$ cat src/rtl/irq_prio_arbiter.sv
// ---------------------------------------------------------------------------
// irq_prio_arbiter
//
// Clocked interrupt priority arbiter. Request lines are latched into sticky
// pending bits, masked by a per-channel enable shared by every group, and
// arbitrated by fixed group priority (group 0 highest). Inside the winning
// group the channel is picked either by lowest index (RR=0) or round-robin
// from a per-group pointer (RR=1). One grant at a time is offered to the
// servicing sequencer over a valid/ready handshake.
//
// Parameters
//   NCH   channels per group (2..64)
//   NGRP  number of groups   (1..8)
//   RR    0 = fixed channel priority, 1 = round-robin within a group
//
// Ports
//   clk        sole clock, rising edge
//   rst_n      asynchronous active-low reset
//   req        request lines, bit g*NCH+c = group g, channel c
//   en         channel enable, shared by all groups
//   grant_vld  grant offer valid (flop)
//   grant_rdy  consumer accepts the offer
//   grant_grp  winning group index (flop)
//   grant_ch   winning channel index (flop)
//   grp_pend   per-group OR of pending & enable (combinational)
//   any_pend   OR of grp_pend (combinational)
//
// State table
//   state    | meaning
//   ---------+--------------------------------------------------------------
//   ST_IDLE  | no offer outstanding; arbitrate eligible bits each cycle
//   ST_OFFER | grant held stable on grant_grp/grant_ch until grant_rdy
// ---------------------------------------------------------------------------
module irq_prio_arbiter #(
  parameter  int NCH  = 9,
  parameter  int NGRP = 3,
  parameter  int RR   = 0,
  localparam int CHW  = (NCH  > 2) ? $clog2(NCH)  : 1,
  localparam int GW   = (NGRP > 2) ? $clog2(NGRP) : 1
) (
  input  logic                 clk,
  input  logic                 rst_n,
  input  logic [NGRP*NCH-1:0]  req,
  input  logic [NCH-1:0]       en,
  output logic                 grant_vld,
  input  logic                 grant_rdy,
  output logic [GW-1:0]        grant_grp,
  output logic [CHW-1:0]       grant_ch,
  output logic [NGRP-1:0]      grp_pend,
  output logic                 any_pend
);

  if (NCH < 2 || NCH > 64) begin : g_bad_nch
    $error("irq_prio_arbiter: NCH must be in 2..64");
  end
  if (NGRP < 1 || NGRP > 8) begin : g_bad_ngrp
    $error("irq_prio_arbiter: NGRP must be in 1..8");
  end

  typedef enum logic [0:0] {
    ST_IDLE  = 1'b0,
    ST_OFFER = 1'b1
  } state_e;

  state_e                     state_q;
  logic [NGRP*NCH-1:0]        pend_q;
  logic [NGRP*NCH-1:0]        pend_d;
  logic [NGRP-1:0][CHW-1:0]   ptr_q;
  logic                       grant_vld_q;
  logic [GW-1:0]              grant_grp_q;
  logic [CHW-1:0]             grant_ch_q;

  logic [NGRP*NCH-1:0]        elig;
  logic [NGRP-1:0]            grp_any;
  logic                       win_found;
  logic [GW-1:0]              win_grp;
  logic [NCH-1:0]             win_vec;
  logic [CHW-1:0]             win_ptr;
  logic [CHW-1:0]             fix_ch;
  logic [CHW-1:0]             rr_ch;
  logic [CHW-1:0]             win_ch;
  logic [CHW-1:0]             ptr_next;
  logic                       accept;
  logic [NGRP*NCH-1:0]        clr;

  // ---------------------------------------------------------------------
  // Eligibility and per-group summary
  // ---------------------------------------------------------------------
  assign elig = pend_q & {NGRP{en}};

  always_comb begin
    grp_any = '0;
    for (int g = 0; g < NGRP; g++) begin
      grp_any[g] = |elig[g*NCH +: NCH];
    end
  end

  assign win_found = |grp_any;

  // Scan from the top down so the lowest-numbered active group is the last
  // assignment and therefore the winner.
  always_comb begin
    win_grp = '0;
    for (int g = NGRP-1; g >= 0; g--) begin
      if (grp_any[g]) begin
        win_grp = GW'(g);
      end
    end
  end

  always_comb begin
    win_vec = '0;
    win_ptr = '0;
    for (int g = 0; g < NGRP; g++) begin
      if (win_grp == GW'(g)) begin
        win_vec = elig[g*NCH +: NCH];
        win_ptr = ptr_q[g];
      end
    end
  end

  // ---------------------------------------------------------------------
  // Channel selection
  // ---------------------------------------------------------------------
  always_comb begin
    fix_ch = '0;
    for (int c = NCH-1; c >= 0; c--) begin
      if (win_vec[c]) begin
        fix_ch = CHW'(c);
      end
    end
  end

  // Rotate the winning group's vector so the pointer lands at bit 0; the
  // first set bit of the rotated vector is the offset from the pointer.
  always_comb begin : p_rr
    logic [2*NCH-1:0] dbl;
    logic [NCH-1:0]   rot;
    logic             hit;
    int               s;
    dbl   = {win_vec, win_vec} >> win_ptr;
    rot   = dbl[NCH-1:0];
    hit   = 1'b0;
    s     = 0;
    rr_ch = '0;
    for (int k = 0; k < NCH; k++) begin
      if (!hit && rot[k]) begin
        hit = 1'b1;
        s   = int'(win_ptr) + k;
        if (s >= NCH) begin
          s = s - NCH;
        end
        rr_ch = CHW'(s);
      end
    end
  end

  assign win_ch = (RR != 0) ? rr_ch : fix_ch;

  // ---------------------------------------------------------------------
  // Accept and pending update (set wins over clear)
  // ---------------------------------------------------------------------
  assign accept = (state_q == ST_OFFER) && grant_rdy;

  always_comb begin
    clr = '0;
    for (int g = 0; g < NGRP; g++) begin
      for (int c = 0; c < NCH; c++) begin
        clr[g*NCH + c] = accept && (grant_grp_q == GW'(g)) && (grant_ch_q == CHW'(c));
      end
    end
  end

  assign pend_d   = (pend_q & ~clr) | req;
  assign ptr_next = (grant_ch_q == CHW'(NCH-1)) ? '0 : grant_ch_q + 1'b1;

  // ---------------------------------------------------------------------
  // State machine with registered grant outputs
  // ---------------------------------------------------------------------
  always_ff @(posedge clk or negedge rst_n) begin
    if (!rst_n) begin
      state_q     <= ST_IDLE;
      pend_q      <= '0;
      ptr_q       <= '0;
      grant_vld_q <= 1'b0;
      grant_grp_q <= '0;
      grant_ch_q  <= '0;
    end else begin
      pend_q <= pend_d;
      case (state_q)
        ST_IDLE: begin
          if (win_found) begin
            grant_grp_q <= win_grp;
            grant_ch_q  <= win_ch;
            grant_vld_q <= 1'b1;
            state_q     <= ST_OFFER;
          end
        end
        ST_OFFER: begin
          // Offer is frozen here: enable, new requests and req falling do
          // not touch grant_grp_q/grant_ch_q until the consumer accepts.
          if (grant_rdy) begin
            grant_vld_q <= 1'b0;
            state_q     <= ST_IDLE;
            if (RR != 0) begin
              for (int g = 0; g < NGRP; g++) begin
                if (grant_grp_q == GW'(g)) begin
                  ptr_q[g] <= ptr_next;
                end
              end
            end
          end
        end
        default: begin
          state_q     <= ST_IDLE;
          grant_vld_q <= 1'b0;
        end
      endcase
    end
  end

  assign grant_vld = grant_vld_q;
  assign grant_grp = grant_grp_q;
  assign grant_ch  = grant_ch_q;
  assign grp_pend  = grp_any;
  assign any_pend  = |grp_any;

endmodule

$ cat config.mk
export PLATFORM = ihp-sg13g2
export DESIGN_NAME = irq_prio_arbiter
export DESIGN_NICKNAME = d
export VERILOG_FILES = /design/src/rtl/irq_prio_arbiter.sv
export SDC_FILE = /design/constraint.sdc
export NUM_CORES = 1
export LEC_CHECK = 0
export BUFFER_PORTS_ARGS = -buffer_cell sg13g2_buf_4
export CORE_ASPECT_RATIO = 2
export CORE_MARGIN = 17
export CORE_UTILIZATION = 36
export DETAILED_ROUTE_END_ITERATION = 10
export GPL_TIMING_DRIVEN = 0
export PLACE_DENSITY_LB_ADDON = 0.1
export SETUP_SLACK_MARGIN = 0.3
export SYNTH_ARGS = -nofsm -noshare
export SYNTH_HDL_FRONTEND = slang
export SYNTH_SLANG_ARGS = --single-unit
$ cat constraint.sdc
create_clock -name clk -period 1.7 [get_ports clk]
set_clock_uncertainty 0.1 [all_clocks]
set_input_delay 0.255 -clock clk [delete_from_list [all_inputs] [get_ports clk]]
set_output_delay 0.255 -clock clk [all_outputs]
set_load 0.1 [all_outputs]
* Yosys cells after proc, flatten, opt, wreduce, memory -nomap -nowiden
Cells that the tools add are included.
W data, S select, Z words.
** Cells by class
- Bitwise logic cells :: 5
- Divide/modulo/power cells :: 0
- Order comparisons :: 0
- Shift operators :: 0
- Add/sub/neg operators :: 0
- Reduce and logical (&&, ||, !) cells :: 40
- Muxes and demuxes :: 21
- Multipliers :: 0
- Eq/ne operators :: 14
** Operators by type and width (number)
- $and A27 B27 Y27 :: 2
- $mux W4 :: 9
- $logic_and A1 B1 Y1 :: 31
- $mux W9 :: 3
- $not A27 Y27 :: 1
- $or A27 B27 Y27 :: 1
- $reduce_or A27 Y1 :: 1
- $reduce_or A9 Y1 :: 3
- $eq A4 B3 Y1 const B :: 4
- $eq A4 B2 Y1 const B :: 2
- $mux W2 :: 3
- $eq A2 B1 Y1 const B :: 2
- $eq A2 B2 Y1 const B :: 2
- $eq A4 B1 Y1 const B :: 1
- $eq A4 B4 Y1 const B :: 1
- $logic_not A2 Y1 :: 2
- $logic_not A4 Y1 :: 1
- $mux W1 :: 4
- $ne A2 B2 Y1 const B :: 2
- $pmux W1 S2 :: 2
- $reduce_and A2 Y1 :: 2
- $not A1 Y1 :: 1
** Word-level totals
- Memories kept :: 0
- Memory bits (writable) :: 0
- Latch bits :: 0
- Word-level logic and storage cells :: 85
- Bits of input ports :: 39
- Register bits :: 35
- Memory bits (read-only) :: 0
- Output and inout bits :: 11

* Depth between registers and ports, before layout
Gate-level depths: netlist of run 1.
- Word-level depth :: 18
- Gate-level depth with buffers :: 9

* Least setup slack after synthesis of run 1
No wires, ideal clock.
- Kind :: in2reg
- Start point :: input port en[2]
- End point :: register state_q
- Setup slack :: 0.054 ns
- Arrival :: 1.419 ns
- Stages :: 7
- Cell sequence :: a22oi_1 > buf_2 > nand2_2 > nor4_2 > nand2_1 > nor2_1 > a21oi_1
** On the way
- Longest elaborated chain between the ends :: 4
** RTL lines
- start: declaration :: RTL line 44 : input logic [NCH-1:0] en,
- $and A27 B27 Y27 :: RTL line 89 : assign elig = pend_q & {NGRP{en}};
- $reduce_or A27 Y1
- net any_pend :: RTL line 50 : output logic any_pend
- $mux W1 :: RTL line 192 : if (win_found) begin
- $pmux W1 S2 :: RTL line 190 : case (state_q)
- end signal: assignment :: RTL line 196 : state_q <= ST_OFFER;
- end signal: assignment :: RTL line 204 : state_q <= ST_IDLE;
- end signal: assignment :: RTL line 215 : state_q <= ST_IDLE;
- end: declaration :: RTL line 65 : state_e state_q;
The timed path passes the listed nets, and every way through them passes these cells.
A chain may end at the register's enable or synchronous reset.

* Final worst setup path of run 1
- Start point :: register pend_q[3]
- End point :: register grant_ch_q[2], in the netlist grant_ch[2]
** On the way
- Longest elaborated chain between the ends :: 15
** RTL lines
- start: declaration :: RTL line 66 : logic [NGRP*NCH-1:0] pend_q;
- start signal: assignment :: RTL line 189 : pend_q <= pend_d;
- $and A27 B27 Y27 (*) :: RTL line 89
- $reduce_or A9 Y1 :: RTL line 94 : grp_any[g] = |elig[g*NCH +: NCH];
- $mux W2 :: RTL line 105 : if (grp_any[g]) begin
- $logic_not A2 Y1 :: RTL line 115 : if (win_grp == GW'(g)) begin
- $mux W9 (3 in series) :: RTL line 115
- $mux W4 (8 in series) :: RTL line 128 : if (win_vec[c]) begin
- end signal: assignment :: RTL line 194 : grant_ch_q <= win_ch;
- end: declaration :: RTL line 71 : logic [CHW-1:0] grant_ch_q;
Every way passes the cells marked *; elsewhere a longest branch is shown, timed or not.

==> impl_metrics.yaml, run 1 <==
run_status:
  status: "completed"
floorplan:
  core_mm2: 0.009536
  top_level_ports: 50
  die_area_mm2: 0.01832
  num_rows: 36
  initial_core_util: 0.3761
  num_tap_cells: 0
  die_h_um: 175.2
  die_w_um: 104.6
synth:
  synth.distinct_cells: 29
  syn_inst: 226
  synth_comb_area_leader: "simple AND/OR/NAND/NOR gates"
  yosys.area_share.simple: 0.2722
  syn-num-nets: 265
  ys_ff_latch: 35
  mappedNetlistArea_mm2: 0.003587
  synth.avg_cell_area_um2: 15.87
  synth-seq-area-share: 0.4781
  synthMuxAreaShare: 0.01012
  synth_xor_xnor_area_share: 0
  synth_compound_area_frac: 0.2022
  ys_warn_count: 1
critical_path:
  crit_path_end_kind: "flip-flop"
  cp-start-kind: "flip-flop"
  crit_arrival_ps: 1550
  worst_ep_required_time_ps: 1710
  criticalPathCategory: "reg -> reg"
  crit_fanout: 4
placed_design:
  hpwlAfterDp_um: 7425
  place_area_mm2: 0.004393
  io_buffers: 49
  post-place-ws_ps: -169.0
  place.gp.congestion: 0.4651
clock_tree:
  numCtsBuffers: 9
  cts_sinks: 35
  cts_root_buf: "buf_4"
  path_clk_slew_ps: 40
  clk_latency_ps: 230
  h-tree-depth: 3
  clk_path_buf_depth: 2
  tritoncts: "built"
global_route:
  grt_max_degree: 9
  grt_usage: 0.07629
  grt_pass1_vias: 2074
  grt_pass1_wl_um: 14530
  antenna_found_initial: 0
  grt_overflow: 0
pwr:
  switching_power_uw: 377.1
  p_comb_frac: 0.158
  peakVddDrop_v: 0.003514
  p_total_mw: 1.753
  p_per_area_mw_per_mm2: 353.2
  switching_share: 0.2151
  power_leakage_nw: 306.4
  seq_power_share: 0.617
  p_int_mw: 1.376
  clock_power_share: 0.225
routing:
  vias: 2104
  first_pass_iters: 4
  vias_per_cell: 6.356
  avgRoutedWirePerCell_um: 28.63
  wirelength_um: 9475
  drt-initial-drc-count: 156
  postRouteAntennaNets: 0
  route.detailed.drc: 0
timing:
  drv_fanout: 0
  min_period_over_period: 0.9082
  hold_viol: 0
  fin_ws_ps: 156.1
  setup_viol: 0
  period_minus_slack_ps: 1544
  tightest_slew_ps: 319.6
  rsz0062_at_grt: "yes"
  whs_ps: 83.08
  drv_slew: 0
  tns_ps: 0
  fmaxAchievable_mhz: 647.7
  timing.slew.headroom: 0.8725
finish:
  finalInstanceArea_mm2: 0.004964
  area_growth_pct: 38.39
  diodes: 0
  mostFrequentLayoutCells: "59 x buf_4, 37 x nand2_1, 28 x buf_1"
  final_nets: 367
  drive_above_1_share: 0.3082
  final_common_cell: "buf_4"
run:
  cap_violations: 0
worst_hold_path:
  worstHoldPathType: "in -> reg"
## layout make-up
cell class | instances | area, µm²
flip-flops and latches | 35 | 1729
clock inverters | 5 | 27.22
plain buffers | 4 | 45.36
inverters | 16 | 92.53
repair buffers | 91 | 1161
fillers | 600 | 4572
clock buffers | 9 | 130.6
multi-input cells | 171 | 1778
## critical path: stages (launching register included)
cell and delay (ps):
dfrbpq_1 210, a22oi_1 100, nand4_1 160, buf_2 130, nor2_2 130, inv_4 50, a221oi_1 230, nand3b_1 150
buf_1 80, a21o_1 90
## repair_timing
item                                    4_1_cts  5_1_grt
endpoints found under the setup margin        9       34
hold buffers                                  0        0
gates resized for setup                      10       20
setup buffers                                18       12
pin swaps                                    11       21
## metrics by stage
step                instances  utilization
floorplan                 226            -
global placement          275       0.4515
detailed placement        287       0.4606
CTS                       319       0.5000
global route              331       0.5205
finish                    331       0.5205
## worst paths after layout
kind                                end  startpoint  cells past startpoint  slack, ps
max                         grant_ch[2]   pend_q[3]                      9        160
min                          pend_q[14]     req[14]                      2         80
max reg2reg                 grant_ch[2]   pend_q[3]                      9        160
min reg2reg                   grant_vld   grant_vld                      2        210
max in group asynchronous  grant_grp[0]       rst_n                      4        620
min in group asynchronous    pend_q[19]       rst_n                      2        280
## power groups by stage
stage | clock [mW] | sequential, mW | combinational, mW
6_report | 0.395 | 1.08 | 0.278
5_1_grt | 0.440 | 1.08 | 0.299
4_1_cts | 0.411 | 1.08 | 0.269
3_5_place_dp | 0 | 1.09 | 0.261
3_3_place_gp | 0 | 1.09 | 0.253
2_1_floorplan | 0 | 1.14 | 0.0856
## cell usage after synthesis, drive strengths merged
master | number | share of area
nand2 | 41 | 0.085
dfrbpq | 35 | 0.48
a21o | 27 | 0.096
inv | 16 | 0.025
a21oi | 13 | 0.034
nor2 | 12 | 0.026
a22oi | 11 | 0.033
nor3 | 11 | 0.028
o21ai | 9 | 0.023
nor4 | 8 | 0.039
nand4 | 7 | 0.021
nand3 | 6 | 0.015
or2 | 6 | 0.015
a221oi | 4 | 0.016
buf | 4 | 0.013
nor2b | 4 | 0.010
nand3b | 3 | 0.011
and2 | 2 | 0.0051
and3 | 2 | 0.0071
mux2 | 2 | 0.010
nand2b | 2 | 0.0051
and4 | 1 | 0.0040
## sequential cells by signal, summed over array words and instances, names as in the netlist
signal,count
grant_ch,4
grant_grp,2
grant_vld,1
pend_q,27
state_q,1
## per-layer routing
layer   vias up  wire, µm  global-route usage
Metal1     1050         -                   -
Metal2      948      5327              0.2115
Metal3      101      3392             0.09944
Metal4        5       714            0.007758
Metal5        -        41                   0
## kinds of logic (layout without fill, tap and decap cells)
| logic type | Yosys count | count (layout) |
|---|---|---|
| muxes | 2 | 2 |
| AOI/OAI and AO/OA | 64 | 64 |
| buffers and inverters | 20 | 125 |
| DFF | 35 | 35 |
| and+or+nand+nor | 105 | 105 |
(Power assumes the default switching activity.)
==> run 2, diff against run 1 <==
==> constraint.sdc (replaced) <==
create_clock -name clk -period 2 [get_ports clk]
set_clock_uncertainty 0.1 [all_clocks]
set_input_delay 0.3 -clock clk [delete_from_list [all_inputs] [get_ports clk]]
set_output_delay 0.3 -clock clk [all_outputs]
set_load 0.1 [all_outputs]
==> impl_metrics.yaml, run 2 (synthesis results as in run 1) <==
run_status:
  status: "completed"
routing:
  vias_per_cell: 6.351
  drt-initial-drc-count: 167
  route.detailed.drc: 0
  first_pass_iters: 4
  wirelength_um: 9205
  postRouteAntennaNets: 0
  avgRoutedWirePerCell_um: 29.41
  vias: 1988
pwr:
  p_per_area_mw_per_mm2: 315.4
  peakVddDrop_v: 0.004585
  power_leakage_nw: 325.2
floorplan:
  die_area_mm2: 0.01832
  die_w_um: 104.6
  num_rows: 36
  core_mm2: 0.009536
  die_h_um: 175.2
  num_tap_cells: 0
  initial_core_util: 0.3761
  top_level_ports: 50
timing:
  hold_viol: 0
  period_minus_slack_ps: 1643
  fmaxAchievable_mhz: 608.5
  tightest_slew_ps: 320.9
  drv_fanout: 0
  tns_ps: 0
  timing.slew.headroom: 0.8720
  fin_ws_ps: 356.7
  min_period_over_period: 0.8216
  rsz0062_at_grt: "yes"
  setup_viol: 0
  drv_slew: 0
placed_design:
  hpwlAfterDp_um: 7397
  post-place-ws_ps: 77.17
  io_buffers: 49
  place.gp.congestion: 0.4839
  place_area_mm2: 0.004385
critical_path:
  worst_ep_required_time_ps: 1600
  crit_arrival_ps: 1240
  crit_chain: "a22oi_1 -> nand4_1 -> nor4_2 -> nand2_2 -> buf_8"
  crit_family: "simple AND/OR/NAND/NOR gates"
  crit_path_end_kind: "primary output"
  path_buf_inv: 1
  crit_fanout: 3
  critPathSlowestCell: "nand4_1"
  cp-start-kind: "flip-flop"
  max_stage_delay_ps: 250
  criticalPathCategory: "reg -> out"
finish:
  mostFrequentLayoutCells: "59 x buf_4, 38 x nand2_1, 35 x dfrbpq_1"
  drive_above_1_share: 0.2524
  final_nets: 349
  largest_register_ffs: 27
  finalInstanceArea_mm2: 0.004688
  regMostFlops: "pend_q"
  diodes: 0
  final_common_cell: "buf_4"
  area_growth_pct: 30.70
run:
  cap_violations: 0
clock_tree:
  path_clk_slew_ps: 40
  h-tree-depth: 3
  numCtsBuffers: 9
  clk_latency_ps: 220
  cts_root_buf: "buf_4"
  tritoncts: "built"
  clk_path_buf_depth: 2
  cts_sinks: 35
global_route:
  grt_max_degree: 9
  grt_pass1_wl_um: 13890
  antenna_found_initial: 0
  grt_overflow: 0
  grt_pass1_vias: 1980
  grt_usage: 0.07357
worst_hold_path:
  worstHoldPathType: "in -> reg"
## run 2: power by group
group / internal [mW] / switching, mW
combinational: 0.0901 / 0.133
sequential: 0.898 / 0.0199
clock: 0.172 / 0.166
## run 2: worst register-to-register path: stages, from the launching register on
cell and delay, ps:
dfrbpq_1 210, a22oi_1 100, nand4_1 250, nor4_2 230, buf_1 140, a21oi_2 130
and3_1 140, nor2b_1 90, a21o_1 100
## run 2: per-stage QoR
| stage | total power [mW] | hold slack, ps | util | instances |
|---|---|---|---|---|
| floorplan | 1.039 | 191.1 | - | 226 |
| global placement | 1.140 | 196.9 | 0.4507 | 275 |
| detailed placement | 1.148 | 206.0 | 0.4599 | 287 |
| CTS | 1.486 | 114.2 | 0.4775 | 302 |
| global route | 1.542 | 95.65 | 0.4916 | 313 |
| finish | 1.479 | 130.4 | 0.4916 | 313 |
## run 2: area by class of cell
cell class | instances | area (µm²)
plain buffers | 4 | 45.36
clock buffers | 9 | 130.6
fillers | 589 | 4848
repair buffers | 73 | 930.8
multi-input cells | 171 | 1749
clock inverters | 5 | 27.22
inverters | 16 | 90.72
flip-flops and latches | 35 | 1715
## run 2: layer usage
metal | track usage | vias to the layer above | wire length, µm
Metal2 | 0.2033 | 908 | 5009
Metal1 | - | 1011 | -
Metal5 | 0 | - | 51
Metal3 | 0.1022 | 65 | 3560
Metal4 | 0 | 4 | 584
## run 2: what timing repair did
item	in CTS	in global routing
hold buffers	0	0
gates resized for setup	2	6
pin swaps	1	8
setup endpoints to repair	5	7
setup buffers	1	11
## run 2: path summary, 6_finish.rpt
check,slack [ps],startpoint,cells past startpoint,endpoint
worst max-delay path,360,pend_q[21],5,any_pend
worst min-delay path,130,req[0],2,pend_q[0]
worst max register to register,400,pend_q[21],8,grant_ch[3]
worst min register to register,210,grant_vld,2,grant_vld
max in group asynchronous,860,rst_n,4,pend_q[11]
min in group asynchronous,330,rst_n,2,pend_q[8]
==> run 3, diff against run 2 <==
==> constraint.sdc (replaced) <==
create_clock -name clk -period 1.4 [get_ports clk]
set_clock_uncertainty 0.1 [all_clocks]
set_input_delay 0.21 -clock clk [delete_from_list [all_inputs] [get_ports clk]]
set_output_delay 0.21 -clock clk [all_outputs]
set_load 0.1 [all_outputs]
==> impl_metrics.yaml, run 3 (synthesis results as in run 1) <==
run_status:
  status: "complete, but fails checks"
  violations: "negative setup slack"
global_route:
  grt_pass1_wl_um: 15190
  grt_overflow: 0
  antenna_found_initial: 0
  grt_pass1_vias: 2126
  grt_usage: 0.08084
  grt_max_degree: 9
finish:
  largest_register_ffs: 27
  final_common_cell: "buf_4"
  drive_above_1_share: 0.3757
  nFillCells: 557
  area_growth_pct: 46.59
  final-seq-area_mm2: 0.001744
  final-instance-count-excl-fill: 346
  final_nets: 382
  regMostFlops: "pend_q"
  diodes: 0
  multiInputGateArea_mm2: 0.001871
  mostFrequentLayoutCells: "58 x buf_4, 40 x buf_1, 35 x nand2_1"
  utilization: 0.5514
clock_tree:
  h-tree-depth: 3
  cts_root_buf: "buf_4"
  tritoncts: "built"
  numCtsBuffers: 9
  clk_path_buf_depth: 2
  cts_sinks: 35
  path_clk_slew_ps: 40
  clk_latency_ps: 230
pwr:
  peakVddDrop_v: 0.004635
  power_leakage_nw: 298.8
  p_per_area_mw_per_mm2: 417.5
routing:
  first_pass_iters: 4
  postRouteAntennaNets: 0
  avgRoutedWirePerCell_um: 29.54
  vias: 2187
  drt-initial-drc-count: 163
  vias_per_cell: 6.321
  route.detailed.drc: 0
  wirelength_um: 10220
run:
  cap_violations: 0
timing:
  drv_slew: 0
  timing.slew.headroom: 0.8962
  rsz0062_at_grt: "yes"
  whs_ps: 31.97
  drv_fanout: 0
  fmaxAchievable_mhz: 655.6
  tns_ps: -767.8
  fin_ws_ps: -125.3
  setup_viol: 10
  tightest_slew_ps: 260.3
  period_minus_slack_ps: 1525
  min_period_over_period: 1.090
  hold_viol: 0
placed_design:
  dp_cells: 287
  place.gp.congestion: 0.5054
  hpwlAfterDp_um: 7728
  post-place-ws_ps: -410.6
  io_buffers: 49
critical_path:
  crit_path_end_kind: "flip-flop"
  crit_top_cell: "a221oi_1"
  path_buf_inv: 2
  crit_chain: "a22oi_1 -> nand4_1 -> buf_4 -> buf_1 -> o21ai_1 -> a21o_1 -> a221oi_1 -> a221oi_1 -> or2_1"
  cp-start-kind: "flip-flop"
  crit_family: "compound AO/OA/AOI/OAI gates"
  critPathSlowestCell: "dfrbpq_2"
  crit_fanout: 7
  max_stage_delay_ps: 200
  criticalPathCategory: "reg -> reg"
  worst_ep_required_time_ps: 1420
  crit_arrival_ps: 1540
floorplan:
  die_area_mm2: 0.01832
  core_mm2: 0.009536
  num_rows: 36
  initial_core_util: 0.3761
  die_h_um: 175.2
  die_w_um: 104.6
  num_tap_cells: 0
  top_level_ports: 50
worst_hold_path:
  worstHoldPathType: "in -> reg"
-- run 3: cell count changes in the layout (fill, tap and decap cells not counted), sizes merged --
cell / change
dlygate4sd3: +1
buf: +32
-- run 3: path summary, 6_finish.rpt --
path	to	cells after the start	from	slack (ps)
min in group asynchronous	pend_q[6]	2	rst_n	190
max in group asynchronous	pend_q[16]	4	rst_n	420
worst min register to register	pend_q[6]	1	pend_q[6]	210
worst min-delay path	pend_q[14]	2	req[14]	30
worst max register to register	grant_ch[0]	9	pend_q[17]	-130
worst max-delay path	grant_ch[0]	9	pend_q[17]	-130
-- run 3: power breakdown --
part | internal (mW) | switching, mW
sequential | 1.29 | 0.0365
clock | 0.246 | 0.256
combinational | 0.159 | 0.207
total | 1.70 | 0.500
-- run 3: per-stage QoR --
stage | instance area, µm² | power (mW)
4_1_cts | 5073 | 2.192
5_1_grt | 5258 | 2.287
2_1_floorplan | 3638 | 1.491
3_3_place_gp | 4349 | 1.642
3_5_place_dp | 4436 | 1.652
6_report | 5258 | 2.196
-- run 3: worst register-to-register path: stages, from the launching register on --
cell,delay (ps)
dfrbpq_2,200
a22oi_1,130
nand4_1,150
buf_4,130
buf_1,70
o21ai_1,80
a21o_1,160
a221oi_1,100
a221oi_1,190
or2_1,110
-- run 3: timing repair --
action,in CTS,in global routing
setup buffers,33,11
hold buffers,0,1
pin swaps,20,9
setup endpoints to repair,37,37
gates resized for setup,43,16
hold endpoints to repair,0,1
cloned,0,0
-- run 3: area by class of cell --
cell class                      instances  area share
Multi-Input combinational cell        171      0.3558
Clock buffer                            9     0.02484
Timing Repair Buffer                  106      0.2522
Inverter                               16     0.01863
Clock inverter                          5    0.005176
Buffer                                  4     0.01173
Sequential cell                        35      0.3316
-- run 3: metal layers --
metal / vias up / wire, µm / GRT usage
Metal5: - / 0 / 0
Metal4: 0 / 966 / 0.01009
Metal3: 114 / 3681 / 0.1038
Metal2: 995 / 5572 / 0.2242
Metal1: 1078 / - / -
